This run uses the ASAP7 PDK with modified .lib files. The gates' delay, capacitance and power values were changed, so the results differ from those of the original ASAP7. The other PDK files (.lef, .gds, wire RC) are unchanged.

File: src/rtl/multiword_add_sequencer_pkg.sv
// ---------------------------------------------------------------------------
// multiword_add_sequencer_pkg
//
// Shared definitions for the multi-word add/subtract sequencer:
//   - WORD_W        : width of the single shared word adder (16 bits)
//   - seq_state_e   : sequencer FSM states (IDLE, RUN, DONE)
//   - idxWidth()    : width of the word-select counter for a given WORDS
// ---------------------------------------------------------------------------
package multiword_add_sequencer_pkg;

    localparam int WORD_W = 16;

    typedef enum logic [1:0] {
        IDLE = 2'd0,
        RUN  = 2'd1,
        DONE = 2'd2
    } seq_state_e;

    // A single-word configuration still needs a 1-bit index so that the
    // counter and its comparisons keep a legal, non-zero width.
    function automatic int idxWidth(input int words);
        return (words <= 1) ? 1 : $clog2(words);
    endfunction

endpackage

File: src/rtl/multiword_add_sequencer_if.sv
// ---------------------------------------------------------------------------
// multiword_add_sequencer_if
//
// Bundles the operand channel and the result channel of the sequencer.
//
// Operand channel (source -> sequencer):
//   in_valid, a[W], b[W], sub, cin  ; in_ready back to the source
// Result channel (sequencer -> consumer):
//   out_valid, sum[W], cout, overflow ; out_ready back to the sequencer
//
// Modports:
//   master : the side that supplies operands and consumes results
//   slave  : the sequencer itself
// ---------------------------------------------------------------------------
interface multiword_add_sequencer_if
    import multiword_add_sequencer_pkg::*;
#(
    parameter int WORDS = 4
) ();

    localparam int W = WORD_W * WORDS;

    logic         in_valid;
    logic         in_ready;
    logic [W-1:0] a;
    logic [W-1:0] b;
    logic         sub;
    logic         cin;

    logic         out_valid;
    logic         out_ready;
    logic [W-1:0] sum;
    logic         cout;
    logic         overflow;

    modport master (
        output in_valid, a, b, sub, cin, out_ready,
        input  in_ready, out_valid, sum, cout, overflow
    );

    modport slave (
        input  in_valid, a, b, sub, cin, out_ready,
        output in_ready, out_valid, sum, cout, overflow
    );

endinterface

File: src/rtl/multiword_add_sequencer_adder.sv
// ---------------------------------------------------------------------------
// WordWiseAdder
//
// Purely combinational 16-bit carry-lookahead adder used as the one shared
// arithmetic element of the multi-word sequencer.
//
// Ports:
//   a_i[16] : addend word
//   b_i[16] : addend word (already inverted by the caller for subtract)
//   c_i     : carry into bit 0
//   s_o[16] : sum word, mod 2^16
//   c_o     : carry out of bit 15
//
// Organisation: four 4-bit groups. Group generate/propagate terms feed a
// flattened group-level lookahead so that group carries do not ripple; bit
// carries are then formed inside each group from its group carry.
// ---------------------------------------------------------------------------
module WordWiseAdder (
    input  logic [15:0] a_i,
    input  logic [15:0] b_i,
    input  logic        c_i,
    output logic [15:0] s_o,
    output logic        c_o
);

    logic [15:0] bitG;
    logic [15:0] bitP;
    logic [3:0]  grpG;
    logic [3:0]  grpP;
    logic [4:0]  grpC;
    logic [16:0] bitC;

    assign bitG = a_i & b_i;
    assign bitP = a_i ^ b_i;

    // Group generate/propagate for each 4-bit slice.
    always_comb begin
        grpG = '0;
        grpP = '0;
        for (int j = 0; j < 4; j++) begin
            grpG[j] = bitG[4*j+3]
                    | (bitP[4*j+3] & bitG[4*j+2])
                    | (bitP[4*j+3] & bitP[4*j+2] & bitG[4*j+1])
                    | (bitP[4*j+3] & bitP[4*j+2] & bitP[4*j+1] & bitG[4*j]);
            grpP[j] = &bitP[4*j +: 4];
        end
    end

    // Second-level lookahead: every group carry is a two-level function of
    // the group terms and c_i, written out so it does not ripple.
    always_comb begin
        grpC    = '0;
        grpC[0] = c_i;
        grpC[1] = grpG[0] | (grpP[0] & c_i);
        grpC[2] = grpG[1] | (grpP[1] & grpG[0]) | (grpP[1] & grpP[0] & c_i);
        grpC[3] = grpG[2] | (grpP[2] & grpG[1]) | (grpP[2] & grpP[1] & grpG[0])
                | (grpP[2] & grpP[1] & grpP[0] & c_i);
        grpC[4] = grpG[3] | (grpP[3] & grpG[2]) | (grpP[3] & grpP[2] & grpG[1])
                | (grpP[3] & grpP[2] & grpP[1] & grpG[0])
                | (grpP[3] & grpP[2] & grpP[1] & grpP[0] & c_i);
    end

    // Bit carries inside each group start from that group's lookahead carry,
    // so the longest chain is only four bits deep.
    always_comb begin
        bitC = '0;
        for (int j = 0; j < 4; j++) begin
            bitC[4*j] = grpC[j];
            for (int i = 0; i < 3; i++) begin
                bitC[4*j+i+1] = bitG[4*j+i] | (bitP[4*j+i] & bitC[4*j+i]);
            end
        end
        bitC[16] = grpC[4];
    end

    assign s_o = bitP ^ bitC[15:0];
    assign c_o = bitC[16];

endmodule

File: src/rtl/multiword_add_sequencer.sv
// ---------------------------------------------------------------------------
// multiword_add_sequencer
//
// Performs a W = 16*WORDS bit add or subtract by stepping one shared 16-bit
// WordWiseAdder across the operand words, least-significant word first, with
// the carry held in a register between words.
//
// Parameters:
//   WORDS : number of 16-bit slices (1..16)
//
// Ports:
//   clk  : rising-edge clock
//   rst  : asynchronous, active-high reset
//   bus  : multiword_add_sequencer_if.slave
//          operand channel in_valid/in_ready/a/b/sub/cin,
//          result channel out_valid/out_ready/sum/cout/overflow
//
// Behaviour summary:
//   IDLE : in_ready=1; an accepted bundle latches a and (sub ? ~b : b), the
//          carry register is seeded with cin ^ sub, the sum register clears.
//   RUN  : one word per cycle through the adder; on the last word the final
//          carry and signed overflow are captured.
//   DONE : out_valid=1 with all results held until out_ready.
// ---------------------------------------------------------------------------
module multiword_add_sequencer
    import multiword_add_sequencer_pkg::*;
#(
    parameter int WORDS = 4
) (
    input  logic                        clk,
    input  logic                        rst,
    multiword_add_sequencer_if.slave    bus
);

    localparam int                W        = WORD_W * WORDS;
    localparam int                IDX_W    = idxWidth(WORDS);
    localparam logic [IDX_W-1:0]  LAST_IDX = IDX_W'(WORDS - 1);

    seq_state_e         state_q, state_d;
    logic [IDX_W-1:0]   idx_q, idx_d;
    logic               carry_q, carry_d;
    logic [W-1:0]       opA_q, opA_d;
    logic [W-1:0]       opB_q, opB_d;
    logic [W-1:0]       sum_q, sum_d;
    logic               cout_q, cout_d;
    logic               ovf_q, ovf_d;

    logic [WORD_W-1:0]  wordA;
    logic [WORD_W-1:0]  wordB;
    logic [WORD_W-1:0]  wordSum;
    logic               wordCout;
    logic               lastWord;

    // Word select for the shared adder. opB_q already holds the inverted
    // operand for subtract, so the adder never needs to know the operation.
    assign wordA    = opA_q[WORD_W*int'(idx_q) +: WORD_W];
    assign wordB    = opB_q[WORD_W*int'(idx_q) +: WORD_W];
    assign lastWord = (idx_q == LAST_IDX);

    WordWiseAdder u_wordAdder (
        .a_i (wordA),
        .b_i (wordB),
        .c_i (carry_q),
        .s_o (wordSum),
        .c_o (wordCout)
    );

    // State and datapath registers. Reset clears everything so that no
    // partial result from an aborted operation can ever be observed.
    always_ff @(posedge clk or posedge rst) begin
        if (rst) begin
            state_q <= IDLE;
            idx_q   <= '0;
            carry_q <= 1'b0;
            opA_q   <= '0;
            opB_q   <= '0;
            sum_q   <= '0;
            cout_q  <= 1'b0;
            ovf_q   <= 1'b0;
        end else begin
            state_q <= state_d;
            idx_q   <= idx_d;
            carry_q <= carry_d;
            opA_q   <= opA_d;
            opB_q   <= opB_d;
            sum_q   <= sum_d;
            cout_q  <= cout_d;
            ovf_q   <= ovf_d;
        end
    end

    // Next-state and datapath update. Everything holds by default; only the
    // accept, per-word step and result handshake move the block forward.
    always_comb begin
        state_d = state_q;
        idx_d   = idx_q;
        carry_d = carry_q;
        opA_d   = opA_q;
        opB_d   = opB_q;
        sum_d   = sum_q;
        cout_d  = cout_q;
        ovf_d   = ovf_q;

        unique case (state_q)
            IDLE: begin
                if (bus.in_valid) begin
                    opA_d   = bus.a;
                    opB_d   = bus.sub ? ~bus.b : bus.b;
                    // A - B - borrow = A + ~B + (1 - borrow)
                    carry_d = bus.cin ^ bus.sub;
                    idx_d   = '0;
                    sum_d   = '0;
                    state_d = RUN;
                end
            end

            RUN: begin
                sum_d[WORD_W*int'(idx_q) +: WORD_W] = wordSum;
                carry_d = wordCout;
                if (lastWord) begin
                    // Overflow: both addends share a sign that the result lacks.
                    cout_d  = wordCout;
                    ovf_d   = (opA_q[W-1] == opB_q[W-1]) &&
                              (wordSum[WORD_W-1] != opA_q[W-1]);
                    state_d = DONE;
                end else begin
                    idx_d = idx_q + 1'b1;
                end
            end

            DONE: begin
                if (bus.out_ready) begin
                    state_d = IDLE;
                end
            end

            default: begin
                state_d = IDLE;
            end
        endcase
    end

    // Handshake flags decode the registered state only; no input reaches an
    // output without passing through a register.
    assign bus.in_ready  = (state_q == IDLE);
    assign bus.out_valid = (state_q == DONE);
    assign bus.sum       = sum_q;
    assign bus.cout      = cout_q;
    assign bus.overflow  = ovf_q;

endmodule

File: src/flat_wrapper.sv
// flat-port wrapper written by rule: the top's interface ports become plain ports
module multiword_add_sequencer_flat import multiword_add_sequencer_pkg::*;
#(
    parameter int WORDS = 4
)
  (clk, rst, bus_in_valid, bus_a, bus_b, bus_sub, bus_cin, bus_out_ready, bus_in_ready, bus_out_valid, bus_sum, bus_cout, bus_overflow);
  multiword_add_sequencer_if #(.WORDS(WORDS)) bus_i ();
  input  logic clk;
  input  logic rst;
  input wire logic [$bits(bus_i.in_valid)-1:0] bus_in_valid;
  input wire logic [$bits(bus_i.a)-1:0] bus_a;
  input wire logic [$bits(bus_i.b)-1:0] bus_b;
  input wire logic [$bits(bus_i.sub)-1:0] bus_sub;
  input wire logic [$bits(bus_i.cin)-1:0] bus_cin;
  input wire logic [$bits(bus_i.out_ready)-1:0] bus_out_ready;
  output wire logic [$bits(bus_i.in_ready)-1:0] bus_in_ready;
  output wire logic [$bits(bus_i.out_valid)-1:0] bus_out_valid;
  output wire logic [$bits(bus_i.sum)-1:0] bus_sum;
  output wire logic [$bits(bus_i.cout)-1:0] bus_cout;
  output wire logic [$bits(bus_i.overflow)-1:0] bus_overflow;
  assign bus_i.in_valid = bus_in_valid;
  assign bus_i.a = bus_a;
  assign bus_i.b = bus_b;
  assign bus_i.sub = bus_sub;
  assign bus_i.cin = bus_cin;
  assign bus_i.out_ready = bus_out_ready;
  assign bus_in_ready = bus_i.in_ready;
  assign bus_out_valid = bus_i.out_valid;
  assign bus_sum = bus_i.sum;
  assign bus_cout = bus_i.cout;
  assign bus_overflow = bus_i.overflow;
  multiword_add_sequencer #(.WORDS(WORDS)) u_core (.clk(clk), .rst(rst), .bus(bus_i));
endmodule
File: config.mk
export PLATFORM = asap7
export DESIGN_NAME = multiword_add_sequencer_flat
export DESIGN_NICKNAME = d
export VERILOG_FILES = /design/src/rtl/multiword_add_sequencer_pkg.sv /design/src/rtl/multiword_add_sequencer_if.sv /design/src/rtl/multiword_add_sequencer_adder.sv /design/src/rtl/multiword_add_sequencer.sv /design/src/flat_wrapper.sv
export SDC_FILE = /design/constraint.sdc
export NUM_CORES = 1
export LEC_CHECK = 0
export BC_NLDM_LIB_FILES = /design/modified/asap7sc7p5t_AO_RVT_FF_nldm_211120.lib /design/modified/asap7sc7p5t_INVBUF_RVT_FF_nldm_220122.lib /design/modified/asap7sc7p5t_OA_RVT_FF_nldm_211120.lib /design/modified/asap7sc7p5t_SIMPLE_RVT_FF_nldm_211120.lib /design/modified/asap7sc7p5t_SEQ_RVT_FF_nldm_220123.lib
export BUFFER_PORTS_ARGS = -buffer_cell BUFx2_ASAP7_75t_R
export CAP_MARGIN = 15
export CORE_MARGIN = 2
export CORE_UTILIZATION = 43
export CORNER = BC
export CTS_CLUSTER_DIAMETER = 15
export CTS_CLUSTER_SIZE = 12
export DETAILED_ROUTE_END_ITERATION = 12
export HOLD_SLACK_MARGIN = 6.0
export MAX_ROUTING_LAYER = M5
export SYNTH_ARGS = -nofsm -noshare
export SYNTH_HDL_FRONTEND = slang
export SYNTH_SLANG_ARGS = --single-unit
File: constraint.sdc
# times in ps, capacitances in fF
create_clock -name clk -period 1060 [get_ports clk]
set_input_delay 0 -clock clk [delete_from_list [all_inputs] [get_ports clk]]
set_output_delay 0 -clock clk [all_outputs]
set_load 0.5 [all_outputs]
File: asap7_excerpts/config.mk
# Some lines of asap7/config.mk
# The design's config.mk overrides what is set with ?=.
export DONT_USE_CELLS          = *x1p*_ASAP7* *xp*_ASAP7*
export DONT_USE_CELLS          += SDF* ICG*
export IO_PLACER_H             ?= M4
export IO_PLACER_V             ?= M5
export PLACE_DENSITY ?= 0.60
export MIN_ROUTING_LAYER       ?= M2
export MIN_CLK_ROUTING_LAYER   ?= M4
export MAX_ROUTING_LAYER       ?= M7
File: asap7_excerpts/tech.lef
# Some lines of asap7/lef/asap7_tech_1x_201209.lef
LAYER M1
  TYPE ROUTING ;
  DIRECTION VERTICAL ;
  PITCH 0.036 ;
  WIDTH 0.018 ;
END M1
LAYER M2
  TYPE ROUTING ;
  DIRECTION HORIZONTAL ;
  WIDTH 0.018 ;
  PITCH 0.045 0.036 ;
END M2
LAYER M3
  TYPE ROUTING ;
  DIRECTION VERTICAL ;
  PITCH 0.036 ;
  WIDTH 0.018 ;
END M3
LAYER M4
  TYPE ROUTING ;
  DIRECTION HORIZONTAL ;
  PITCH 0.048 ;
  WIDTH 0.024 ;
END M4
LAYER M5
  TYPE ROUTING ;
  DIRECTION VERTICAL ;
  PITCH 0.048 ;
  WIDTH 0.024 ;
END M5
LAYER M6
  TYPE ROUTING ;
  DIRECTION HORIZONTAL ;
  PITCH 0.064 ;
  WIDTH 0.032 ;
END M6
LAYER M7
  TYPE ROUTING ;
  DIRECTION VERTICAL ;
  PITCH 0.064 ;
  WIDTH 0.032 ;
  TYPE ROUTING ;
  DIRECTION VERTICAL ;
END M7
# Some lines of asap7/lef/asap7sc7p5t_28_R_1x_220121a.lef
SITE asap7sc7p5t
  CLASS CORE ;
  SIZE 0.054 BY 0.270 ;
END asap7sc7p5t
File: asap7_excerpts/setRC.tcl
# Some lines of asap7/setRC.tcl
# kohm/um and fF/um, for estimates until the routed wires are extracted.
set_layer_rc -layer M2 -resistance 4.62311E-02 -capacitance 1.84542E-01
set_layer_rc -layer M3 -resistance 3.63251E-02 -capacitance 1.53955E-01
set_layer_rc -layer M4 -resistance 2.03083E-02 -capacitance 1.89434E-01
set_layer_rc -layer M5 -resistance 1.93005E-02 -capacitance 1.71593E-01
set_layer_rc -layer M6 -resistance 1.18619E-02 -capacitance 1.76146E-01
set_layer_rc -layer M7 -resistance 1.25311E-02 -capacitance 1.47030E-01
set_wire_rc -signal -resistance 3.23151E-02 -capacitance 1.73323E-01
set_wire_rc -clock -resistance 5.13971E-02 -capacitance 1.44549E-01
File: asap7_excerpts/modified/cells.lib
/* Modified .lib (not the original ASAP7 values) */
/* Excerpt of the modified library that the flow read. Cells: for some kinds of gate, the type with
   the most total area after synthesis. It also covers part of the worst setup path after layout.
   Some of that path's arcs have their delay table, with only the index points near the path's slews
   and loads. Where several tables fit an arc's edges, the slowest sets its delay; tables that set
   no delay on this path are left out. The other tables are samples, cut to their first index
   points. All files have the units and conditions of the first. Everything else is left out. */
/* /design/modified/asap7sc7p5t_AO_RVT_FF_nldm_211120.lib (modified) */
library (asap7sc7p5t_AO_RVT_FF_nldm_211120) {
  delay_model : table_lookup;
  capacitive_load_unit (1,ff);
  leakage_power_unit : "1pW";
  time_unit : "1ps";
  voltage_unit : "1V";
  nom_voltage : 0.77;
  lu_table_template (delay_template_7x7_x1) {
    variable_1 : input_net_transition;
    variable_2 : total_output_net_capacitance;
  }
  cell (AO21x1_ASAP7_75t_R) {
    area : 0.08748;
    leakage_power () {
      value : 187.815;
    }
    pin (Y) {
      direction : output;
      function : "(A1 * A2) + (B)";
    }
    pin (A1) {
      direction : input;
      capacitance : 0.694409;
      rise_capacitance : 0.694409;
      fall_capacitance : 0.684989;
    }
    pin (A2) {
      direction : input;
      capacitance : 0.710274;
      rise_capacitance : 0.710274;
      fall_capacitance : 0.710081;
    }
    pin (B) {
      direction : input;
      capacitance : 0.710599;
      rise_capacitance : 0.702036;
      fall_capacitance : 0.710599;
    }
  }
  cell (AO222x2_ASAP7_75t_R) {
    area : 0.17496;
    pin (Y) {
      direction : output;
      function : "(A1 * A2) + (B1 * B2) + (C1 * C2)";
      timing () {
        related_pin : "B2";
        timing_sense : positive_unate;
        timing_type : combinational;
        when : "(A1 * !A2 * B1 * C1 * !C2)";
        cell_fall (delay_template_7x7_x1) {
          index_1 ("5, 10, 20");
          index_2 ("1.44, 2.88");
          values ( \
            "23.0988, 25.488", \
            "24.0017, 26.3912", \
            "25.7295, 28.1209" \
          );
        }
      }
    }
    pin (A1) {
      direction : input;
      capacitance : 0.68545;
      rise_capacitance : 0.676775;
      fall_capacitance : 0.68545;
    }
    pin (A2) {
      direction : input;
      capacitance : 0.64722;
      rise_capacitance : 0.64722;
      fall_capacitance : 0.647059;
    }
    pin (B1) {
      direction : input;
      capacitance : 0.681154;
      rise_capacitance : 0.673225;
      fall_capacitance : 0.681154;
    }
    pin (B2) {
      direction : input;
      capacitance : 0.629172;
      rise_capacitance : 0.629172;
      fall_capacitance : 0.628174;
    }
    pin (C1) {
      direction : input;
      capacitance : 0.730647;
      rise_capacitance : 0.730647;
      fall_capacitance : 0.73053;
    }
    pin (C2) {
      direction : input;
      capacitance : 0.682475;
      rise_capacitance : 0.682475;
      fall_capacitance : 0.67444;
    }
  }
}
/* /design/modified/asap7sc7p5t_INVBUF_RVT_FF_nldm_220122.lib (modified) */
library (asap7sc7p5t_INVBUF_RVT_FF_nldm_211120) {
  lu_table_template (delay_template_7x7_x1) {
    variable_1 : input_net_transition;
    variable_2 : total_output_net_capacitance;
  }
  cell (BUFx2_ASAP7_75t_R) {
    area : 0.0729;
    leakage_power () {
      value : 136.556;
    }
    pin (Y) {
      direction : output;
      function : "A";
      timing () {
        related_pin : "A";
        timing_sense : positive_unate;
        timing_type : combinational;
        cell_rise (delay_template_7x7_x1) {
          index_1 ("5, 10, 20");
          index_2 ("1.44, 2.88");
          values ( \
            "11.0364, 13.0254", \
            "12.3625, 14.3464", \
            "14.7126, 16.6842" \
          );
        }
      }
    }
    pin (A) {
      direction : input;
      capacitance : 0.588583;
      rise_capacitance : 0.588583;
      fall_capacitance : 0.58824;
    }
  }
  cell (INVx1_ASAP7_75t_R) {
    area : 0.04374;
    leakage_power () {
      value : 71.4295;
    }
    pin (Y) {
      direction : output;
      function : "!A";
      timing () {
        related_pin : "A";
        timing_sense : negative_unate;
        timing_type : combinational;
        cell_fall (delay_template_7x7_x1) {
          index_1 ("10, 20");
          index_2 ("1.44, 2.88");
          values ( \
            "6.66684, 9.55055", \
            "8.53457, 12.0615" \
          );
        }
      }
    }
    pin (A) {
      direction : input;
      capacitance : 0.622182;
      rise_capacitance : 0.622147;
      fall_capacitance : 0.622182;
    }
  }
}
/* /design/modified/asap7sc7p5t_OA_RVT_FF_nldm_211120.lib (modified) */
library (asap7sc7p5t_OA_RVT_FF_nldm_211120) {
  lu_table_template (delay_template_7x7_x1) {
    variable_1 : input_net_transition;
    variable_2 : total_output_net_capacitance;
  }
  power_lut_template (power_template_7x7_x1) {
    variable_1 : input_transition_time;
    variable_2 : total_output_net_capacitance;
  }
  cell (OA21x2_ASAP7_75t_R) {
    area : 0.10206;
    leakage_power () {
      value : 254.545;
    }
    pin (Y) {
      direction : output;
      function : "(A1 * B) + (A2 * B)";
      internal_power () {
        related_pin : "B";
        when : "(!A1 * A2)";
        rise_power (power_template_7x7_x1) {
          index_1 ("5, 10, 20");
          index_2 ("1.44, 2.88, 5.76");
          values ( \
            "0.119394, 0.124919, 0.131076", \
            "0.11615, 0.121308, 0.127793", \
            "0.113534, 0.117226, 0.1195" \
          );
        }
      }
    }
    pin (A1) {
      direction : input;
      capacitance : 0.618357;
      rise_capacitance : 0.61012;
      fall_capacitance : 0.618357;
    }
    pin (A2) {
      direction : input;
      capacitance : 0.64849;
      rise_capacitance : 0.64849;
      fall_capacitance : 0.648421;
    }
    pin (B) {
      direction : input;
      capacitance : 0.636321;
      rise_capacitance : 0.636321;
      fall_capacitance : 0.629252;
    }
  }
  cell (OA31x2_ASAP7_75t_R) {
    area : 0.2187;
    pin (Y) {
      direction : output;
      function : "(A1 * B1) + (A2 * B1) + (A3 * B1)";
      timing () {
        related_pin : "A2";
        timing_sense : positive_unate;
        timing_type : combinational;
        cell_rise (delay_template_7x7_x1) {
          index_1 ("10, 20");
          index_2 ("1.44, 2.88, 5.76");
          values ( \
            "17.0209, 19.2701, 23.0285", \
            "19.4479, 21.6685, 25.4216" \
          );
        }
      }
    }
    pin (A1) {
      direction : input;
      capacitance : 0.976859;
      rise_capacitance : 0.958731;
      fall_capacitance : 0.976859;
    }
    pin (A2) {
      direction : input;
      capacitance : 0.981166;
      rise_capacitance : 0.965254;
      fall_capacitance : 0.981166;
    }
    pin (A3) {
      direction : input;
      capacitance : 1.15869;
      rise_capacitance : 1.15869;
      fall_capacitance : 1.1571;
    }
    pin (B1) {
      direction : input;
      capacitance : 0.556164;
      rise_capacitance : 0.556164;
      fall_capacitance : 0.54864;
    }
  }
}
/* /design/modified/asap7sc7p5t_SIMPLE_RVT_FF_nldm_211120.lib (modified) */
library (asap7sc7p5t_SIMPLE_RVT_FF_nldm_250407) {
  lu_table_template (delay_template_7x7) {
    variable_1 : input_net_transition;
    variable_2 : total_output_net_capacitance;
  }
  power_lut_template (power_template_7x7) {
    variable_1 : input_transition_time;
    variable_2 : total_output_net_capacitance;
  }
  cell (AND3x1_ASAP7_75t_R) {
    area : 0.08748;
    cell_leakage_power : 85.7615;
    leakage_power () {
      value : 85.7615;
    }
    pin (Y) {
      direction : output;
      function : "(A * B * C)";
      timing () {
        related_pin : "C";
        timing_sense : positive_unate;
        timing_type : combinational;
        cell_rise (delay_template_7x7) {
          index_1 ("5, 10, 20");
          index_2 ("0.72, 1.44");
          values ( \
            "19.3619, 22.3055", \
            "20.1185, 23.0569", \
            "21.4729, 24.4211" \
          );
        }
      }
    }
    pin (A) {
      direction : input;
      capacitance : 0.712121;
      rise_capacitance : 0.71114;
      fall_capacitance : 0.712121;
    }
    pin (B) {
      direction : input;
      capacitance : 0.667567;
      rise_capacitance : 0.667567;
      fall_capacitance : 0.655391;
    }
    pin (C) {
      direction : input;
      capacitance : 0.703505;
      rise_capacitance : 0.703505;
      fall_capacitance : 0.690491;
    }
  }
  cell (FAx1_ASAP7_75t_R) {
    area : 0.20412;
    cell_leakage_power : 388.298;
    leakage_power () {
      value : 388.298;
    }
    pin (CON) {
      direction : output;
      function : "(!A * !B) + (!A * !CI) + (!B * !CI)";
      timing () {
        related_pin : "A";
        timing_sense : negative_unate;
        timing_type : combinational;
        when : "(!B * CI)";
        cell_fall (delay_template_7x7) {
          index_1 ("20, 40, 80");
          index_2 ("0.72, 1.44");
          values ( \
            "10.4121, 12.7051", \
            "12.392, 14.9965", \
            "15.1006, 18.2535" \
          );
        }
      }
    }
    pin (SN) {
      direction : output;
      function : "(A * B * !CI) + (A * !B * CI) + (!A * B * CI) + (!A * !B * !CI)";
    }
    pin (A) {
      direction : input;
      capacitance : 1.85938;
      rise_capacitance : 1.85938;
      fall_capacitance : 1.85767;
    }
    pin (B) {
      direction : input;
      capacitance : 2.0402;
      rise_capacitance : 2.03723;
      fall_capacitance : 2.0402;
    }
    pin (CI) {
      direction : input;
      capacitance : 1.50267;
      rise_capacitance : 1.50063;
      fall_capacitance : 1.50267;
    }
  }
  cell (NAND2x1_ASAP7_75t_R) {
    area : 0.08748;
    cell_leakage_power : 132.901;
    leakage_power () {
      value : 132.901;
    }
    pin (Y) {
      direction : output;
      function : "(!A) + (!B)";
      timing () {
        related_pin : "A";
        timing_sense : negative_unate;
        timing_type : combinational;
        cell_rise (delay_template_7x7) {
          index_1 ("5, 10, 20");
          index_2 ("0.72, 1.44, 2.88");
          values ( \
            "7.59984, 9.56206, 13.3763", \
            "9.2061, 11.18, 15.0203", \
            "12.0484, 14.3971, 18.3887" \
          );
        }
      }
      internal_power () {
        related_pin : "B";
        rise_power (power_template_7x7) {
          index_1 ("5, 10, 20");
          index_2 ("0.72, 1.44, 2.88");
          values ( \
            "0.199424, 0.218035, 0.235063", \
            "0.181886, 0.198033, 0.216814", \
            "0.175686, 0.185346, 0.198305" \
          );
        }
      }
    }
    pin (A) {
      direction : input;
      capacitance : 0.841604;
      rise_capacitance : 0.841604;
      fall_capacitance : 0.815342;
    }
    pin (B) {
      direction : input;
      capacitance : 0.842829;
      rise_capacitance : 0.841573;
      fall_capacitance : 0.842829;
    }
  }
  cell (NOR2x1_ASAP7_75t_R) {
    area : 0.08748;
    cell_leakage_power : 56.4237;
    leakage_power () {
      value : 56.4237;
    }
    pin (Y) {
      direction : output;
      function : "(!A * !B)";
      timing () {
        related_pin : "A";
        timing_sense : negative_unate;
        timing_type : combinational;
        cell_rise (delay_template_7x7) {
          index_1 ("5, 10, 20");
          index_2 ("0.72, 1.44, 2.88");
          values ( \
            "5.07968, 6.49394, 9.26006", \
            "5.9921, 7.4515, 10.2315", \
            "7.16759, 8.9076, 11.9966" \
          );
        }
      }
    }
    pin (A) {
      direction : input;
      capacitance : 0.827974;
      rise_capacitance : 0.80009;
      fall_capacitance : 0.827974;
    }
    pin (B) {
      direction : input;
      capacitance : 0.839184;
      rise_capacitance : 0.839184;
      fall_capacitance : 0.837695;
    }
  }
  cell (OR2x6_ASAP7_75t_R) {
    area : 0.17496;
    pin (Y) {
      direction : output;
      function : "(A) + (B)";
      timing () {
        related_pin : "A";
        timing_sense : positive_unate;
        timing_type : combinational;
        cell_fall (delay_template_7x7) {
          index_1 ("10, 20, 40");
          index_2 ("2.88, 5.76");
          values ( \
            "19.1998, 21.1767", \
            "22.2651, 24.2281", \
            "27.4358, 29.453" \
          );
        }
      }
    }
    pin (A) {
      direction : input;
      capacitance : 1.17974;
      rise_capacitance : 1.17974;
      fall_capacitance : 1.17877;
    }
    pin (B) {
      direction : input;
      capacitance : 1.1747;
      rise_capacitance : 1.14837;
      fall_capacitance : 1.1747;
    }
  }
  cell (OR3x1_ASAP7_75t_R) {
    area : 0.08748;
    cell_leakage_power : 174.008;
    leakage_power () {
      value : 174.008;
    }
    pin (Y) {
      direction : output;
      function : "(A) + (B) + (C)";
    }
    pin (A) {
      direction : input;
      capacitance : 0.692917;
      rise_capacitance : 0.692917;
      fall_capacitance : 0.691615;
    }
    pin (B) {
      direction : input;
      capacitance : 0.649978;
      rise_capacitance : 0.637548;
      fall_capacitance : 0.649978;
    }
    pin (C) {
      direction : input;
      capacitance : 0.685044;
      rise_capacitance : 0.671153;
      fall_capacitance : 0.685044;
    }
  }
  cell (TIEHIx1_ASAP7_75t_R) {
    area : 0.04374;
    cell_leakage_power : 1.21943;
    leakage_power () {
      value : 1.21943;
    }
    pin (H) {
      direction : output;
      function : "1";
    }
  }
  cell (XNOR2x2_ASAP7_75t_R) {
    area : 0.16038;
    pin (Y) {
      direction : output;
      function : "(A * B) + (!A * !B)";
      timing () {
        related_pin : "A";
        timing_sense : non_unate;
        timing_type : combinational;
        cell_rise (delay_template_7x7) {
          index_1 ("10, 20");
          index_2 ("2.88, 5.76");
          values ( \
            "17.6394, 20.608", \
            "19.1134, 22.0898" \
          );
        }
      }
    }
    pin (A) {
      direction : input;
      capacitance : 0.995661;
      rise_capacitance : 0.989764;
      fall_capacitance : 0.995661;
    }
    pin (B) {
      direction : input;
      capacitance : 0.933193;
      rise_capacitance : 0.933193;
      fall_capacitance : 0.84476;
    }
  }
  cell (XOR2x2_ASAP7_75t_R) {
    area : 0.16038;
    cell_leakage_power : 253.929;
    leakage_power () {
      value : 253.929;
    }
    pin (Y) {
      direction : output;
      function : "(A * !B) + (!A * B)";
    }
    pin (A) {
      direction : input;
      capacitance : 0.91616;
      rise_capacitance : 0.845221;
      fall_capacitance : 0.91616;
    }
    pin (B) {
      direction : input;
      capacitance : 0.995201;
      rise_capacitance : 0.995201;
      fall_capacitance : 0.989184;
    }
  }
}
/* /design/modified/asap7sc7p5t_SEQ_RVT_FF_nldm_220123.lib (modified) */
library (asap7sc7p5t_SEQ_RVT_FF_nldm_220123) {
  lu_table_template (delay_template_7x7) {
    variable_1 : input_net_transition;
    variable_2 : total_output_net_capacitance;
  }
  power_lut_template (passive_power_template_7x1) {
    variable_1 : input_transition_time;
  }
  cell (DFFASRHQNx1_ASAP7_75t_R) {
    area : 0.37908;
    leakage_power () {
      value : 278.38;
    }
    pin (QN) {
      direction : output;
      function : "IQN";
      timing () {
        related_pin : "CLK";
        timing_sense : non_unate;
        timing_type : rising_edge;
        cell_rise (delay_template_7x7) {
          index_1 ("5, 10, 20");
          index_2 ("23.04, 46.08");
          values ( \
            "85.6809, 135.877", \
            "86.9234, 137.316", \
            "89.1686, 139.572" \
          );
        }
      }
    }
    pin (CLK) {
      direction : input;
      capacitance : 0.39749;
      rise_capacitance : 0.39749;
      fall_capacitance : 0.397337;
      internal_power () {
        when : "(!D * !RESETN * !SETN * !QN)";
        rise_power (passive_power_template_7x1) {
          index_1 ("5, 10, 20");
          values ( \
            "0.270945, 0.267025, 0.263227" \
          );
        }
      }
    }
    pin (D) {
      direction : input;
      capacitance : 0.492509;
      rise_capacitance : 0.492509;
      fall_capacitance : 0.490204;
    }
    pin (RESETN) {
      direction : input;
      capacitance : 0.634298;
      rise_capacitance : 0.634298;
      fall_capacitance : 0.632239;
    }
    pin (SETN) {
      direction : input;
      capacitance : 0.919923;
      rise_capacitance : 0.918067;
      fall_capacitance : 0.919923;
    }
    ff (IQN,IQNN) {
      clear : "!SETN";
      clocked_on : "CLK";
      next_state : "!D";
      preset : "!RESETN";
    }
  }
}
# results with the modified .lib
# ---- Use of the excerpt's cells after synthesis
# cell_type count total_area_um2
set synth_cells_by_type {}
lappend synth_cells_by_type {DFFASRHQNx1 199 75.437}
lappend synth_cells_by_type {OA21x2 141 14.390}
lappend synth_cells_by_type {NAND2x1 157 13.734}
lappend synth_cells_by_type {XOR2x2 48 7.698}
lappend synth_cells_by_type {INVx1 118 5.161}
lappend synth_cells_by_type {AO21x1 57 4.986}
lappend synth_cells_by_type {XNOR2x2 27 4.330}
lappend synth_cells_by_type {BUFx2 59 4.301}
lappend synth_cells_by_type {OR3x1 48 4.199}
lappend synth_cells_by_type {AND3x1 31 2.712}
lappend synth_cells_by_type {FAx1 12 2.449}
lappend synth_cells_by_type {NOR2x1 12 1.050}
lappend synth_cells_by_type {OA31x2 1 0.219}
lappend synth_cells_by_type {AO222x2 1 0.175}
lappend synth_cells_by_type {OR2x6 1 0.175}
lappend synth_cells_by_type {TIEHIx1 1 0.044}
lappend synth_cells_by_type {{other types (25)} 182 22.191}
lappend synth_cells_by_type {{all cells} 1095 163.252}

# ---- Slew, load and delay along the final worst setup path
# Extracted parasitics: loads include the wires, and delays are computed at the effective capacitance, not at the whole load.
dict set report layout_launch {
  path_kind {register to register}
  launch_clk_at_ps 54.5
}
# cell_type pins edges wire_delay_in_ps in_slew_ps fanout output_load_fF cell_delay_ps t_out_ps
set layout_path_arcs {}
lappend layout_path_arcs {DFFASRHQNx1 CLK->QN rise->rise 0.0 10.5 38 33.58 105.9 160.4}
lappend layout_path_arcs {INVx2 A->Y rise->fall 2.7 182.2 35 26.78 62.0 225.2}
lappend layout_path_arcs {OA211x2 C->Y fall->fall 9.3 98.2 3 3.16 48.1 282.6}
lappend layout_path_arcs {OR2x6 A->Y fall->fall 0.2 14.8 2 2.98 20.7 303.4}
lappend layout_path_arcs {AO222x2 B2->Y fall->fall 0.3 8.1 1 0.54 22.2 325.9}
lappend layout_path_arcs {AO22x1 A1->Y fall->fall 0.0 6.7 1 1.14 15.2 341.1}
lappend layout_path_arcs {AO31x2 B->Y fall->fall 0.0 7.7 2 3.14 13.5 354.6}
lappend layout_path_arcs {AO211x2 A2->Y fall->fall 0.3 8.8 1 1.60 13.8 368.8}
lappend layout_path_arcs {FAx1 CI->CON fall->rise 0.2 6.3 1 0.66 9.9 378.8}
lappend layout_path_arcs {INVx1 A->Y rise->fall 0.0 17.8 1 1.53 8.3 387.2}
lappend layout_path_arcs {FAx1 CI->CON fall->rise 0.1 10.2 2 3.18 20.3 407.5}
lappend layout_path_arcs {FAx1 A->CON rise->fall 0.5 37.2 1 1.07 13.3 421.4}
lappend layout_path_arcs {XNOR2x2 A->Y fall->rise 0.1 17.7 6 5.58 21.3 442.7}
lappend layout_path_arcs {AND3x1 C->Y rise->rise 0.5 15.9 1 1.04 22.2 465.4}
lappend layout_path_arcs {OA31x2 A2->Y rise->rise 0.1 12.7 1 0.66 16.5 481.9}
dict set report layout_capture {
  t_arrival_ps 482.0
  required_ps 1101.5
  slack_ps 619.5
}

# results with the modified .lib
==> run summary <==
CP required -> 1101 ps
Initial Utilization -> 43.9%
die width -> 23.5 microns
peak supply drop -> 0.00307 V
Clk Latency, worst-skew pair -> 57 ps
dpl cell area -> 185 sq um
drt total wl -> 4680 microns
final instance area -> 237 sq um
Final Hold Violating Endpoints -> 0
Mean Syn Cell Area -> 0.149 sq um
clk root buf -> BUFx4
DR DRC count -> 0
total power -> 1.73 mW
Synth Instances -> 1095
Comb pwr share -> 63.8%
Yosys warning count -> 1
Switching Fraction -> 49.9%
Lkg Pwr -> 221 nW
Max Fclk -> 2.27 GHz
Max-slew headroom -> 18.8%
postcts setup bufs -> 0
leading post-synthesis cells by cell area -> DFFASRHQNx1 (46%), OA21x2 (8.8%), NAND2x1 (8.4%)
Post-Route Skew -> 5.11 ps
DR WL M4 -> 377 microns
worst-margin pin slew -> 260 ps
Max Transition Viols Final -> 0
clock sinks -> 199
DR vias/cell -> 6.32
antenna cells -> 0
pwr dens -> 7300 nW/um^2
power share of the sequential group -> 26.7%
top cell type's share of synthesized area -> 46.2%
status -> complete, no violations
synthesized area -> 163 sq um
Die H -> 23.5 microns
share of layout cells above drive strength 1 -> 57.6%
RSZ-0062 raised after global routing -> false
antenna viol nets, final -> 0
total congestion overflow -> 0
CP Launch Type -> register
WL M3 -> 2400 microns
CTS tree -> done
die area -> 551 sq um
drt wl/cell -> 2.08 microns
Net Switching -> 0.866 mW
max capacitance violation total -> 0
CTS Buf Count -> 17
First-pass DRT Iterations -> 5
DP Wirelength -> 3000 microns
CTS Hold Bufs -> 320
nets -> 2239
CTS HTree Levels -> 4
Reg clk slew, reported paths -> 12 ps
post-route minimum period -> 441 ps
Int Pwr -> 0.868 mW
Seq cells post-synth -> 199
CP Data Arrival Time -> 482 ps
GRT Total Usage -> 12.2%
cell accounting for the most synthesized area -> DFFASRHQNx1
synthesis-to-layout area growth -> 45.4%
post-synthesis sequential area ratio -> 46.2%
core area -> 372 sq um
post_cts resized -> 0
crit end category -> register
Post-synth ARST share -> 100%
setup TNS -> 0 ps
largest net degree at the start of global routing -> 141
Final Cycle Share -> 41.6%
IO buf count -> 201
CP max FO -> 38
gpl congestion -> 0.616
Yosys cell types -> 41
DR iter-0 viols -> 337
first-pass GRT wire length -> 6590 microns
vias after detailed routing -> 14200
std cell rows -> 71
io pins -> 202
Clk network pwr share -> 9.5%
Setup Viol. Count Final -> 0
Synth Flop Type -> DFFASRHQNx1
Crit Path Class -> reg -> reg
M2 wire length -> 1700 microns
CTS Buffer Depth -> 2
number of global-route vias before repair -> 12000
HP Class -> in -> reg
==> layout by cell type, fill, tap and decap left out, types with 11 or more instances in the layout <==
cell         count
NOR2x1          12
AO21x1          57
DFFASRHQNx1    199
OR3x1           48
NAND2x1        157
OA211x2         40
AND2x2          14
XOR2x2          48
XNOR2x2         27
OAI21x1         46
AO211x2         11
TIEHIx1        199
OR2x2           21
INVx1          117
BUFx10          16
AND3x1          30
BUFx2          854
OA21x2         141
FAx1            12
==> routing by layer <==
layer / vias to the layer above / part of all wire [%] / track usage (%)
M1: 5352 / - / -
M2: 7894 / 36 / 21.1
M3: 824 / 51 / 19.1
M4: 142 / 8.0 / 2.33
M5: 0 / 4.4 / 3.33
M6: 0 / 0 / -
M7: - / 0 / -
==> per-stage QoR <==
stage / utilization [%] / instances / setup slack [ps] / hold slack, ps
2_1_floorplan: - / 1293 / 698 / 3.65
3_3_place_gp: 49.8 / 1565 / 627 / 13.4
3_5_place_dp: 49.8 / 1565 / 626 / 13.5
4_1_cts: 57.4 / 1917 / 622 / -33.5
5_1_grt: 63.9 / 2248 / 603 / 6.19
6_report: 63.9 / 2248 / 619 / 6.75
==> power groups by stage <==
stage | registers [mW] | logic [mW] | clock network [mW]
floorplan | 0.449 | 0.813 | 0
global placement | 0.466 | 0.971 | 0
detailed placement | 0.466 | 0.977 | 0
CTS | 0.462 | 1.05 | 0.167
global route | 0.470 | 1.17 | 0.175
finish | 0.463 | 1.11 | 0.165
==> cell type report <==
type	instances	area, sq um
repair buffers	856	62.6
clock inverters	10	0.700
clock buffers	22	4.18
fillers	1931	134
inverters	120	5.32
flip-flops and latches	199	75.4
multi-input cells	700	76.4
tie cells	199	8.70
well taps	142	4.14
==> registers in the layout, indices dropped and copies added, names as in the netlist <==
signal and flops:
u_core.carry_q 1, u_core.bus.overflow 1, u_core.opA_q 64, u_core.bus.sum 64, u_core.opB_q 64, u_core.idx_q 2
u_core.bus.cout 1, u_core.state_q 2
==> cell families after synthesis <==
group	Yosys count	share of synthesized area [%]
compound gates	311	21.2
xor+xnor	75	7.37
fa+ha+maj	16	1.82
buf+inv	195	7.02
flops	199	46.2
other cells	1	0.0268
simple gates	298	16.3
==> critical path: stages, from the launching register on <==
cell         delay [ps]
DFFASRHQNx1         106
INVx2                62
OA211x2              48
OR2x6                21
AO222x2              22
AO22x1               15
AO31x2               13
AO211x2              14
FAx1                 10
INVx1                 8
FAx1                 20
FAx1                 13
XNOR2x2              21
AND3x1               22
OA31x2               16
==> worst paths after layout <==
check,from,depth (start not counted),end,slack (ps)
worst max-delay path,u_core.idx_q[0]$_DFFE_PP0P_,14,u_core.bus.overflow$_DFFE_PP0P_,619
worst min-delay path,bus_b[4],7,u_core.opB_q[4]$_DFFE_PP0P_,7
worst max register to register,u_core.idx_q[0]$_DFFE_PP0P_,14,u_core.bus.overflow$_DFFE_PP0P_,619
worst min register to register,u_core.bus.sum[4]$_DFFE_PP0P_,2,u_core.bus.sum[4]$_DFFE_PP0P_,40
max in group asynchronous,rst,8,u_core.opA_q[23]$_DFFE_PP0P_,970
min in group asynchronous,rst,8,u_core.bus.sum[37]$_DFFE_PP0P_,11
==> cells in the mapped netlist, drive strengths merged (2+ instances only) <==
cell	n
AND3	31
MAJ	4
AND2	19
BUF	75
AND4	2
OAI21	46
AOI211	5
AO22	3
OR3	48
NAND2	157
AO21	59
XOR2	48
OR4	3
OA211	40
DFFASRHQN	199
NOR2	13
INV	120
OR2	23
XNOR2	27
FA	12
OA21	141
AO211	11
Note: power is estimated with default switching activity, not from simulation.
